[src/rtl/instr_mem_pkg.sv]
// Shared widths for the instruction-memory byte filler and the word serializer,
// so both ends of the byte stream agree on one definition.
package instr_mem_pkg;

  localparam int BYTE_W = 8;
  localparam int WORD_W = 32;
  localparam int NBYTES = WORD_W / BYTE_W;

  typedef enum logic {
    S_IDLE = 1'b0,
    S_SEND = 1'b1
  } ser_state_t;

endpackage

[src/rtl/word_serializer.sv]
// Drains WORD_W-bit words into a BYTE_W-bit valid/ready stream, least-significant
// byte first, sustaining one byte per cycle with no bubble between words.
module word_serializer
  import instr_mem_pkg::ser_state_t;
  import instr_mem_pkg::S_IDLE;
  import instr_mem_pkg::S_SEND;
#(
  parameter int WORD_W = instr_mem_pkg::WORD_W,
  parameter int BYTE_W = instr_mem_pkg::BYTE_W
) (
  input  logic              clk,
  input  logic              rst,
  input  logic [WORD_W-1:0] word_in,
  input  logic              word_valid,
  output logic              word_ready,
  output logic [BYTE_W-1:0] byte_out,
  output logic              byte_valid,
  input  logic              byte_ready,
  output logic              byte_last,
  output logic              word_done
);

  localparam int NBYTES = WORD_W / BYTE_W;
  localparam int IDX_W  = (NBYTES > 1) ? $clog2(NBYTES) : 1;
  localparam logic [IDX_W-1:0] LAST_IDX = IDX_W'(NBYTES - 1);

  if ((WORD_W % BYTE_W) != 0) begin : g_bad_width
    $error("word_serializer: WORD_W must be a multiple of BYTE_W");
  end

  ser_state_t        state_q, state_d;
  logic [WORD_W-1:0] shift_q, shift_d;
  logic [IDX_W-1:0]  idx_q, idx_d;
  logic              done_q;

  logic sending;
  logic byte_xfer;
  logic last_xfer;
  logic word_xfer;

  assign sending    = (state_q == S_SEND);
  assign byte_valid = sending;
  assign byte_out   = sending ? shift_q[BYTE_W-1:0] : '0;
  assign byte_last  = sending && (idx_q == LAST_IDX);

  assign byte_xfer = byte_valid && byte_ready;
  assign last_xfer = byte_xfer && byte_last;

  // byte_ready feeds word_ready combinationally so the next word loads on the
  // same edge that retires the final byte of the current one.
  assign word_ready = !sending || (byte_last && byte_ready);
  assign word_xfer  = word_valid && word_ready;

  assign word_done = done_q;

  always_comb begin
    // NOTE: every next-state value gets its hold default first, so no path
    // through the branches below can leave one unassigned and infer a latch.
    state_d = state_q;
    shift_d = shift_q;
    idx_d   = idx_q;

    if (word_xfer) begin
      state_d = S_SEND;
      shift_d = word_in;
      idx_d   = '0;
    end else if (last_xfer) begin
      state_d = S_IDLE;
    end else if (byte_xfer) begin
      shift_d = shift_q >> BYTE_W;
      idx_d   = idx_q + IDX_W'(1);
    end
  end

  // NOTE: registers update with non-blocking assignments so every flop samples
  // the pre-edge values, independent of statement order inside the block.
  always_ff @(posedge clk) begin
    if (rst) begin
      state_q <= S_IDLE;
      shift_q <= '0;
      idx_q   <= '0;
      done_q  <= 1'b0;
    end else begin
      state_q <= state_d;
      shift_q <= shift_d;
      idx_q   <= idx_d;
      done_q  <= last_xfer;
    end
  end

endmodule
[config.mk]
export PLATFORM = asap7
export DESIGN_NAME = word_serializer
export DESIGN_NICKNAME = d
export VERILOG_FILES = /design/src/rtl/instr_mem_pkg.sv /design/src/rtl/word_serializer.sv
export SDC_FILE = /design/constraint.sdc
export NUM_CORES = 1
export LEC_CHECK = 0
export ABC_AREA = 1
export BUFFER_PORTS_ARGS = -buffer_cell BUFx2_ASAP7_75t_R
export CORE_AREA = 2.5 2.5 8.9 12.2
export CORNER = WC
export CTS_CLUSTER_SIZE = 28
export DETAILED_ROUTE_END_ITERATION = 10
export DIE_AREA = 0 0 11.4 14.7
export PLACE_DENSITY = 0.83
export SETUP_SLACK_MARGIN = 2.0
export SLEW_MARGIN = 25
export SYNTH_ARGS = -nofsm -noshare
export SYNTH_HDL_FRONTEND = slang
export SYNTH_SLANG_ARGS = --single-unit
[constraint.sdc]
# times in ps, capacitances in fF
create_clock -name clk -period 480 [get_ports clk]
set_input_delay 72 -clock clk [delete_from_list [all_inputs] [get_ports clk]]
set_output_delay 72 -clock clk [all_outputs]
set_load 10 [all_outputs]
==> impl_metrics.csv, run 1 <==
group,metric,value,unit
global_route,grt_pass1_vias,2201,
floorplanning,floorplan.initialDensity,54.4,%
yosys,avgSynthCellArea,0.123,µm²
global_route,track_usage,4.73,%
yosys,synthesis.nets,301,
power_and_ir_drop,p_total,155,µW
clocking,cts_setup_buffers,0,
clocking,root_buffer,"BUFx2",
floorplanning,die-area,168,µm²
placed_design,dp_hpwl,521,µm
setup_path,critPathKind,"reg2out",
yosys,ys_top_cells_by_count,"55 x INVx1, 47 x AOI21x1, 37 x NAND2x1, 36 x DFFHQNx1",
clocking,cts_hold_buffers,0,
yosys,synth_area_leaders,"DFFHQNx1 32%, AOI21x1 17%, NAND2x1 10%",
clocking,cts_tree,"done",
clocking,cts.sink_count,36,
detailed_routing,vias,2222,
timing,setup-tns-final,0,ps
final_layout,postLayoutCoreUtil,63.9,%
clocking,cts.path.max_buffers,2,
yosys,yosys_register_bits,36,
setup_path,r2r-start,"byte_valid",
run,maxCapViolCount,0,
setup_path,endpoint_kind,"output port",
setup_path,critPathLaunchType,"flop",
yosys,yosysSeqAreaShare,32.3,%
floorplanning,fp.dieH,14.7,µm
hold_path,holdPathEnd,"shift_q[29]",
yosys,synth_most_common_cell,"INVx1",
placed_design,place_ws,54.3,ps
power_and_ir_drop,ir_drop,0.00105,V
placed_design,portBuffers,47,
clocking,cts_buffers,5,
detailed_routing,m3_wirelength,316,µm
detailed_routing,first_iter_violations,12,
timing,clock_skew,7.41,ps
timing,max_clock_freq,2.20,GHz
yosys,async_reset_ff_share,0,%
setup_path,crit_fanout,8,
yosys,synth_cells,265,
global_route,grt-ovfl-total,0,
timing,tightest_slew,221,ps
setup_path,r2r-end,"shift_q[9]",
timing,hold_viol_final,0,
detailed_routing,wl_m2,213,µm
setup_path,crit_arrival,382,ps
setup_path,worstRegToRegCells,5,
timing,final-setup-viol-count,0,
floorplanning,dieWidth,11.4,µm
timing,fin_crit,454,ps
final_layout,synthToLayoutAreaGrowth,17.5,%
placed_design,gp_congestion,0.510,
timing,slew_violations,0,
floorplanning,core,59.7,µm²
detailed_routing,routed_wirelength,633,µm
yosys,ys.warnings.count,1,
hold_path,min_path_cells,3,
yosys,synth_top_cell_by_area,"DFFHQNx1",
hold_path,hp-class,"in2reg",
detailed_routing,final_antenna_net_count,0,
timing,slew_headroom,30.8,%
yosys,synth_area,32.5,µm²
floorplanning,row_count,35,
yosys,ys_dominant_reg_cell,"DFFHQNx1",
power_and_ir_drop,power_density,4060,nW/µm²
timing,fin_crit_sh,94.6,%
hold_path,min-delay-start,"word_in[29]",
detailed_routing,drc,0,
global_route,grt_pass1_wl,1030,µm
clocking,ctsResizeCount,0,
final_layout,final_nets,351,
power_and_ir_drop,p_leak,395,nW
detailed_routing,wl_per_cell,1.64,µm
detailed_routing,via_per_inst,5.76,
clocking,h-tree-depth,2,
timing,hold_slack,21.5,ps
final_layout,n_fill_cell,343,
detailed_routing,drt-pass1-iter-count,2,
timing,rsz0062_at_grt,"no",
run_status,status,"finished clean",
final_layout,drive_gt1_share,24.4,%
final_layout,num_antenna_cells,0,
floorplanning,ios,48,
clocking,path_clk_slew,50,ps
setup_path,ff2ff_setup_slack,42,ps
setup_path,worstPathRequired,408,ps
clocking,clk_latency,77,ps
detailed_routing,m4RoutedLength,47,µm
timing,fin_ws,26.0,ps
yosys,synth_top_area_share,32.3,%
global_route,grt_start_max_net_pins,22,
yosys,ys_types,22,
## layout by cell type (no fill, tap or decap)
| cell type | n |
|---|---|
| BUFx2 | 61 |
| INVx1 | 54 |
| AOI21x1 | 47 |
| NAND2x1 | 37 |
| DFFHQNx1 | 36 |
| OAI21x1 | 19 |
| NOR2x1 | 19 |
| NOR3x1 | 18 |
| AOI211x1 | 5 |
| AND3x1 | 3 |
| NOR2x2 | 2 |
| INVx2 | 2 |
| OA21x2 | 2 |
| BUFx4f | 2 |
| INVx5 | 1 |
| AND2x2 | 1 |
| NOR3x2 | 1 |
| AOI22x1 | 1 |
| NAND3x2 | 1 |
| INVx3 | 1 |
| BUFx6f | 1 |
| BUFx3 | 1 |
| BUFx5 | 1 |
## worst max-delay path by stage
stage,start,to,depth (start not counted)
global route,byte_valid,byte_out[3],3
global placement,idx_q[1],shift_q[12],6
finish,byte_valid,byte_out[3],3
floorplan,byte_valid,shift_q[12],8
CTS,byte_valid,byte_out[3],3
detailed placement,byte_valid,shift_q[11],5
## cell families after synthesis
kind of cell           after synthesis  share of synthesized area (%)
DFF                                 36                           32.3
buffers and inverters               73                           12.5
and+or+nand+nor                     82                           27.7
AOI/OAI and AO/OA                   74                           27.5
## layout make-up
type | instances | area (µm²) | share of cell area (%)
flip-flops and latches | 36 | 10.5 | 27.5
multi-input cells | 156 | 17.9 | 47.0
inverters | 58 | 2.65 | 6.95
well taps | 70 | 2.04 | 5.35
repair buffers | 58 | 4.40 | 11.5
clock buffers | 8 | 0.627 | 1.64
## metrics by stage
step	instances	instance area, µm²
6_report	386	38.2
5_1_grt	386	38.2
4_1_cts	386	38.2
3_5_place_dp	378	37.5
3_3_place_gp	376	37.3
2_1_floorplan	265	32.5
## registers in the layout (all words and copies together), names as in the netlist
name and flops:
shift_q 32, byte_valid 1, idx_q 2, word_done 1
## worst max-delay path, cell delays in order (launching register included)
cell and delay (ps):
DFFHQNx1 132, BUFx2 80, NOR2x1 32, BUFx2 59
## layer usage
layer  GRT usage, %  vias to the layer above  part of all wire [%]
M1                -                      922                     -
M2             8.39                     1173                    34
M3             10.0                       96                    50
M4             1.89                       31                   7.4
M5             2.77                        0                   8.7
M6                0                        0                     0
M7                0                        -                     0
## power by group
part           leakage, nW  switching (mW)  internal (mW)
sequential            96.8         0.00291         0.0752
clock                 8.49          0.0220         0.0144
combinational          290          0.0262         0.0139
total                  395          0.0512          0.104
No activity file was read; power rests on OpenSTA's default activity.
==> run 2, diff against run 1 <==
==> constraint.sdc (replaced) <==
# times in ps, capacitances in fF
create_clock -name clk -period 480 [get_ports clk]
set_input_delay 96 -clock clk [delete_from_list [all_inputs] [get_ports clk]]
set_output_delay 96 -clock clk [all_outputs]
set_load 10 [all_outputs]
==> impl_metrics.csv, run 2 (synthesis results as in run 1) <==
group,metric,value,unit
final_layout,drive_gt1_share,25.6,%
floorplanning,ios,48,
timing,max_clock_freq,2.17,GHz
setup_path,crit_chain,"BUFx2, NOR2x1, BUFx2",
clocking,cts_buffers,5,
floorplanning,row_count,35,
detailed_routing,final_antenna_net_count,0,
setup_path,ff2ff_setup_slack,57,ps
hold_path,min_path_cells,3,
setup_path,cpMostUsedCell,"BUFx2",
setup_path,worstPathRequired,384,ps
global_route,grt_pass1_wl,1020,µm
run,maxCapViolCount,0,
detailed_routing,routed_wirelength,624,µm
final_layout,final_cell_mix,"63 x BUFx2, 54 x INVx1, 47 x AOI21x1",
setup_path,cp_top_family,"flip-flops",
placed_design,placed_cell_area,37.7,µm²
floorplanning,fp.dieH,14.7,µm
power_and_ir_drop,power_density,4030,nW/µm²
detailed_routing,wl_per_cell,1.60,µm
timing,hold_slack,43.7,ps
setup_path,endpoint_kind,"output port",
clocking,h-tree-depth,2,
clocking,path_clk_slew,51,ps
setup_path,slowest_stage,"DFFHQNx2",
global_route,grt_pass1_vias,2191,
final_layout,synthToLayoutAreaGrowth,18.7,%
clocking,root_buffer,"BUFx2",
floorplanning,floorplan.initialDensity,54.4,%
run_status,status,"finished clean",
timing,fin_crit_sh,96.1,%
power_and_ir_drop,p_leak,403,nW
setup_path,r2r-start,"idx_q[1]",
detailed_routing,via_per_inst,5.56,
floorplanning,die-area,168,µm²
final_layout,top_register,"shift_q",
setup_path,r2r-end,"shift_q[8]",
clocking,clk_latency,77,ps
final_layout,final_cell_area,38.5,µm²
hold_path,hp-class,"in2reg",
placed_design,gp_congestion,0.501,
final_layout,largest_register_ffs,32,
placed_design,portBuffers,47,
placed_design,dp_hpwl,518,µm
power_and_ir_drop,ir_drop,0.00121,V
clocking,cts_tree,"done",
floorplanning,dieWidth,11.4,µm
hold_path,holdPathEnd,"shift_q[27]",
timing,final-setup-viol-count,0,
timing,rsz0062_at_grt,"no",
final_layout,postLayoutCoreUtil,64.6,%
final_layout,num_antenna_cells,0,
clocking,cts.path.max_buffers,2,
final_layout,final_nets,356,
setup_path,critPathLaunchType,"flop",
setup_path,worst-path-buf-inv,2,
timing,slew_headroom,45.0,%
global_route,grt_start_max_net_pins,27,
clocking,cts_hold_buffers,0,
setup_path,crit_arrival,365,ps
clocking,cts.sink_count,36,
global_route,track_usage,4.71,%
detailed_routing,vias,2167,
setup_path,worstRegToRegCells,7,
timing,slew_violations,0,
detailed_routing,first_iter_violations,15,
final_layout,reg.largest.list,"shift_q: 32 flops, idx_q: 2 flops",
timing,fin_crit,461,ps
detailed_routing,drt-pass1-iter-count,2,
detailed_routing,drc,0,
global_route,grt-ovfl-total,0,
timing,tightest_slew,176,ps
setup_path,crit_fanout,8,
setup_path,max_stage_delay,131,ps
final_layout,final_common_cell,"BUFx2",
timing,clock_skew,6.08,ps
timing,hold_viol_final,0,
setup_path,critPathKind,"reg2out",
hold_path,min-delay-start,"word_in[27]",
floorplanning,core,59.7,µm²
timing,setup-tns-final,0,ps
-- run 2: cell types whose count changed in the layout (fill, tap and decap cells not counted) --
| cell | before | now |
|---|---|---|
| BUFx4f | 2 | 4 |
| BUFx2 | 61 | 63 |
| DFFHQNx2 | 0 | 1 |
| DFFHQNx1 | 36 | 35 |
-- run 2: report_power, final --
group	total (mW)	switching, mW	internal (mW)
sequential	0.0782	0.00287	0.0752
clock	0.0363	0.0221	0.0142
combinational	0.0409	0.0263	0.0143
total	0.155	0.0513	0.104
-- run 2: worst max-delay path by stage --
stage | start | endpoint | slack (ps) | cells after the start
2_1_floorplan | byte_valid | shift_q[12] | 89 | 8
6_report | byte_valid | byte_out[0] | 19 | 3
4_1_cts | idx_q[0] | word_ready | 10 | 4
3_5_place_dp | idx_q[1] | shift_q[8] | 74 | 6
3_3_place_gp | byte_ready | shift_q[0] | 77 | 5
5_1_grt | idx_q[0] | word_ready | 3 | 4
-- run 2: per-stage QoR --
step	instances	total power [mW]	worst slack, ps
finish	390	0.155	18.7
global route	390	0.160	2.68
CTS	388	0.157	9.65
detailed placement	381	0.122	74.4
global placement	379	0.121	77.3
floorplan	265	0.114	88.6
-- run 2: layer usage --
metal | vias to the layer above | track usage, % | wire length [µm]
M1 | 931 | - | -
M2 | 1118 | 8.30 | 211
M3 | 87 | 9.98 | 314
M4 | 31 | 2.50 | 59
M5 | 0 | 2.14 | 39
M6 | 0 | 0 | 0
M7 | - | 0 | 0
-- run 2: layout make-up --
class	instances	area (µm²)
Fill cell	343	21.2
Multi-Input combinational cell	156	17.9
Sequential cell	36	10.5
Timing Repair Buffer	63	4.81
Inverter	58	2.65
Tap cell	70	2.04
Clock buffer	7	0.598
-- run 2: worst reg2reg max path, stage delays in order, from the launching register on --
cell and delay [ps]:
DFFHQNx1 90, BUFx2 41, NOR2x2 27, AOI21x1 46, BUFx2 111, NOR3x1 60, AOI21x1 29, AOI21x1 17
-- run 2: timing repair --
item	CTS	global route
gates resized for setup	2	1
setup buffers	0	2
endpoints found under the setup margin	6	1
cloned	0	0
==> run 3, diff against run 2 <==
--- a/config.mk
+++ b/config.mk
@@ -6,12 +6,13 @@
 export NUM_CORES = 1
 export LEC_CHECK = 0
 export ABC_AREA = 1
+export ABC_CLOCK_PERIOD_IN_PS = 480
 export BUFFER_PORTS_ARGS = -buffer_cell BUFx2_ASAP7_75t_R
-export CORE_AREA = 2.5 2.5 8.9 12.2
+export CORE_AREA = 1 1 7.4 10.7
 export CORNER = WC
 export CTS_CLUSTER_SIZE = 28
 export DETAILED_ROUTE_END_ITERATION = 10
-export DIE_AREA = 0 0 11.4 14.7
+export DIE_AREA = 0 0 8.4 11.7
 export PLACE_DENSITY = 0.83
 export SETUP_SLACK_MARGIN = 2.0
 export SLEW_MARGIN = 25
==> impl_metrics.csv, run 3 (synthesis results as in run 1) <==
group,metric,value,unit
run_status,status,"finished clean",
detailed_routing,wl_m2,185,µm
detailed_routing,vias,2151,
floorplanning,row_count,35,
timing,fin_crit,461,ps
setup_path,critPathKind,"reg2out",
power_and_ir_drop,ir_drop,0.00127,V
setup_path,critPathLaunchType,"flop",
placed_design,dp_hpwl,443,µm
detailed_routing,via_per_inst,5.56,
floorplanning,core,60.2,µm²
detailed_routing,drt-pass1-iter-count,3,
placed_design,gp_congestion,0.518,
detailed_routing,drc,0,
global_route,grt_pass1_vias,2175,
timing,hold_viol_final,0,
hold_path,hp-class,"in2reg",
timing,hold_slack,43.2,ps
setup_path,endpoint_kind,"output port",
clocking,cts.sink_count,36,
clocking,cts_hold_buffers,0,
floorplanning,fp.dieH,11.7,µm
final_layout,n_fill_cell,329,
timing,clock_skew,6.88,ps
clocking,clk_latency,78,ps
hold_path,min-delay-start,"word_in[4]",
clocking,h-tree-depth,2,
timing,final-setup-viol-count,0,
global_route,grt_start_max_net_pins,27,
floorplanning,ios,48,
run,maxCapViolCount,0,
floorplanning,floorplan.initialDensity,53.9,%
timing,setup-tns-final,0,ps
placed_design,place_ws,77.2,ps
detailed_routing,wl_per_cell,1.45,µm
floorplanning,die-area,98.3,µm²
final_layout,synthToLayoutAreaGrowth,18.5,%
setup_path,worstSetupStartpoint,"byte_valid",
timing,fin_ws,18.9,ps
timing,max_clock_freq,2.17,GHz
placed_design,portBuffers,47,
clocking,cts_buffers,5,
clocking,cts.path.max_buffers,2,
final_layout,final_cell_mix,"58 x BUFx2, 54 x INVx1, 47 x AOI21x1",
final_layout,num_antenna_cells,0,
timing,fin_crit_sh,96.1,%
clocking,path_clk_slew,56,ps
detailed_routing,routed_wirelength,561,µm
timing,slew_violations,0,
global_route,track_usage,7.70,%
final_layout,largest_register_ffs,32,
global_route,grt_pass1_wl,947,µm
final_layout,top_register,"shift_q",
detailed_routing,m3_wirelength,297,µm
setup_path,crit_fanout,8,
floorplanning,dieWidth,8.40,µm
global_route,grt-ovfl-total,0,
placed_design,placed_cell_area,37.6,µm²
setup_path,worstPathRequired,384,ps
timing,tightest_slew,170,ps
final_layout,drive_gt1_share,24.9,%
setup_path,crit_arrival,365,ps
final_layout,reg.largest.list,"shift_q: 32 flops, idx_q: 2 flops",
detailed_routing,first_iter_violations,57,
clocking,root_buffer,"BUFx2",
setup_path,r2r-start,"idx_q[1]",
detailed_routing,final_antenna_net_count,0,
power_and_ir_drop,power_density,4340,nW/µm²
clocking,cts_tree,"done",
timing,slew_headroom,47.0,%
final_layout,final_nets,352,
final_layout,final_cell_area,38.5,µm²
timing,rsz0062_at_grt,"no",
power_and_ir_drop,p_leak,404,nW
detailed_routing,m4RoutedLength,45,µm
final_layout,final_common_cell,"BUFx2",
run 3: repair_timing:
item / CTS / global route
setup endpoints to repair: 5 / 1
pin swaps: 0 / 0
hold endpoints to repair: 0 / 0
resized for setup: 1 / 1
setup buffers: 0 / 0
run 3: power breakdown:
part | leakage, nW | total [mW] | internal (mW) | switching, mW
Clock | 15.1 | 0.0483 | 0.0249 | 0.0234
Combinational | 292 | 0.0406 | 0.0141 | 0.0263
Sequential | 97.4 | 0.0782 | 0.0752 | 0.00288
run 3: final timing paths:
| check | endpoint | slack, ps | depth (start not counted) |
|---|---|---|---|
| max | byte_out[3] | 19 | 3 |
| min reg2reg | shift_q[31] | 88 | 1 |
| max reg2reg | shift_q[30] | 71 | 6 |
| min | shift_q[4] | 43 | 3 |
run 3: per-stage QoR:
stage	std cells	total power, mW	util (%)
6_report	387	0.167	63.9
5_1_grt	387	0.172	63.9
4_1_cts	387	0.168	63.9
3_5_place_dp	379	0.122	62.4
3_3_place_gp	377	0.121	62.0
2_1_floorplan	265	0.114	-
run 3: critical path, cell delays in order, from the launching register on:
cell	delay, ps
DFFHQNx2	131
BUFx2	69
NOR2x1	24
BUFx2	61
run 3: per-layer routing:
metal	vias up	global-route usage, %	share of wire, %
M1	924	-	-
M2	1094	14.4	33
M3	100	17.0	53
M4	33	2.77	8.0
M5	0	3.19	6.1
M6	0	0	0
M7	-	0	0
run 3: final cells by class:
class / count / area, µm² / area share (%)
Multi-Input combinational cell: 156 / 17.9 / 46.6
Tap cell: 70 / 2.04 / 5.30
Clock buffer: 8 / 0.889 / 2.31
Timing Repair Buffer: 59 / 4.48 / 11.6
Inverter: 58 / 2.65 / 6.89
Sequential cell: 36 / 10.5 / 27.3
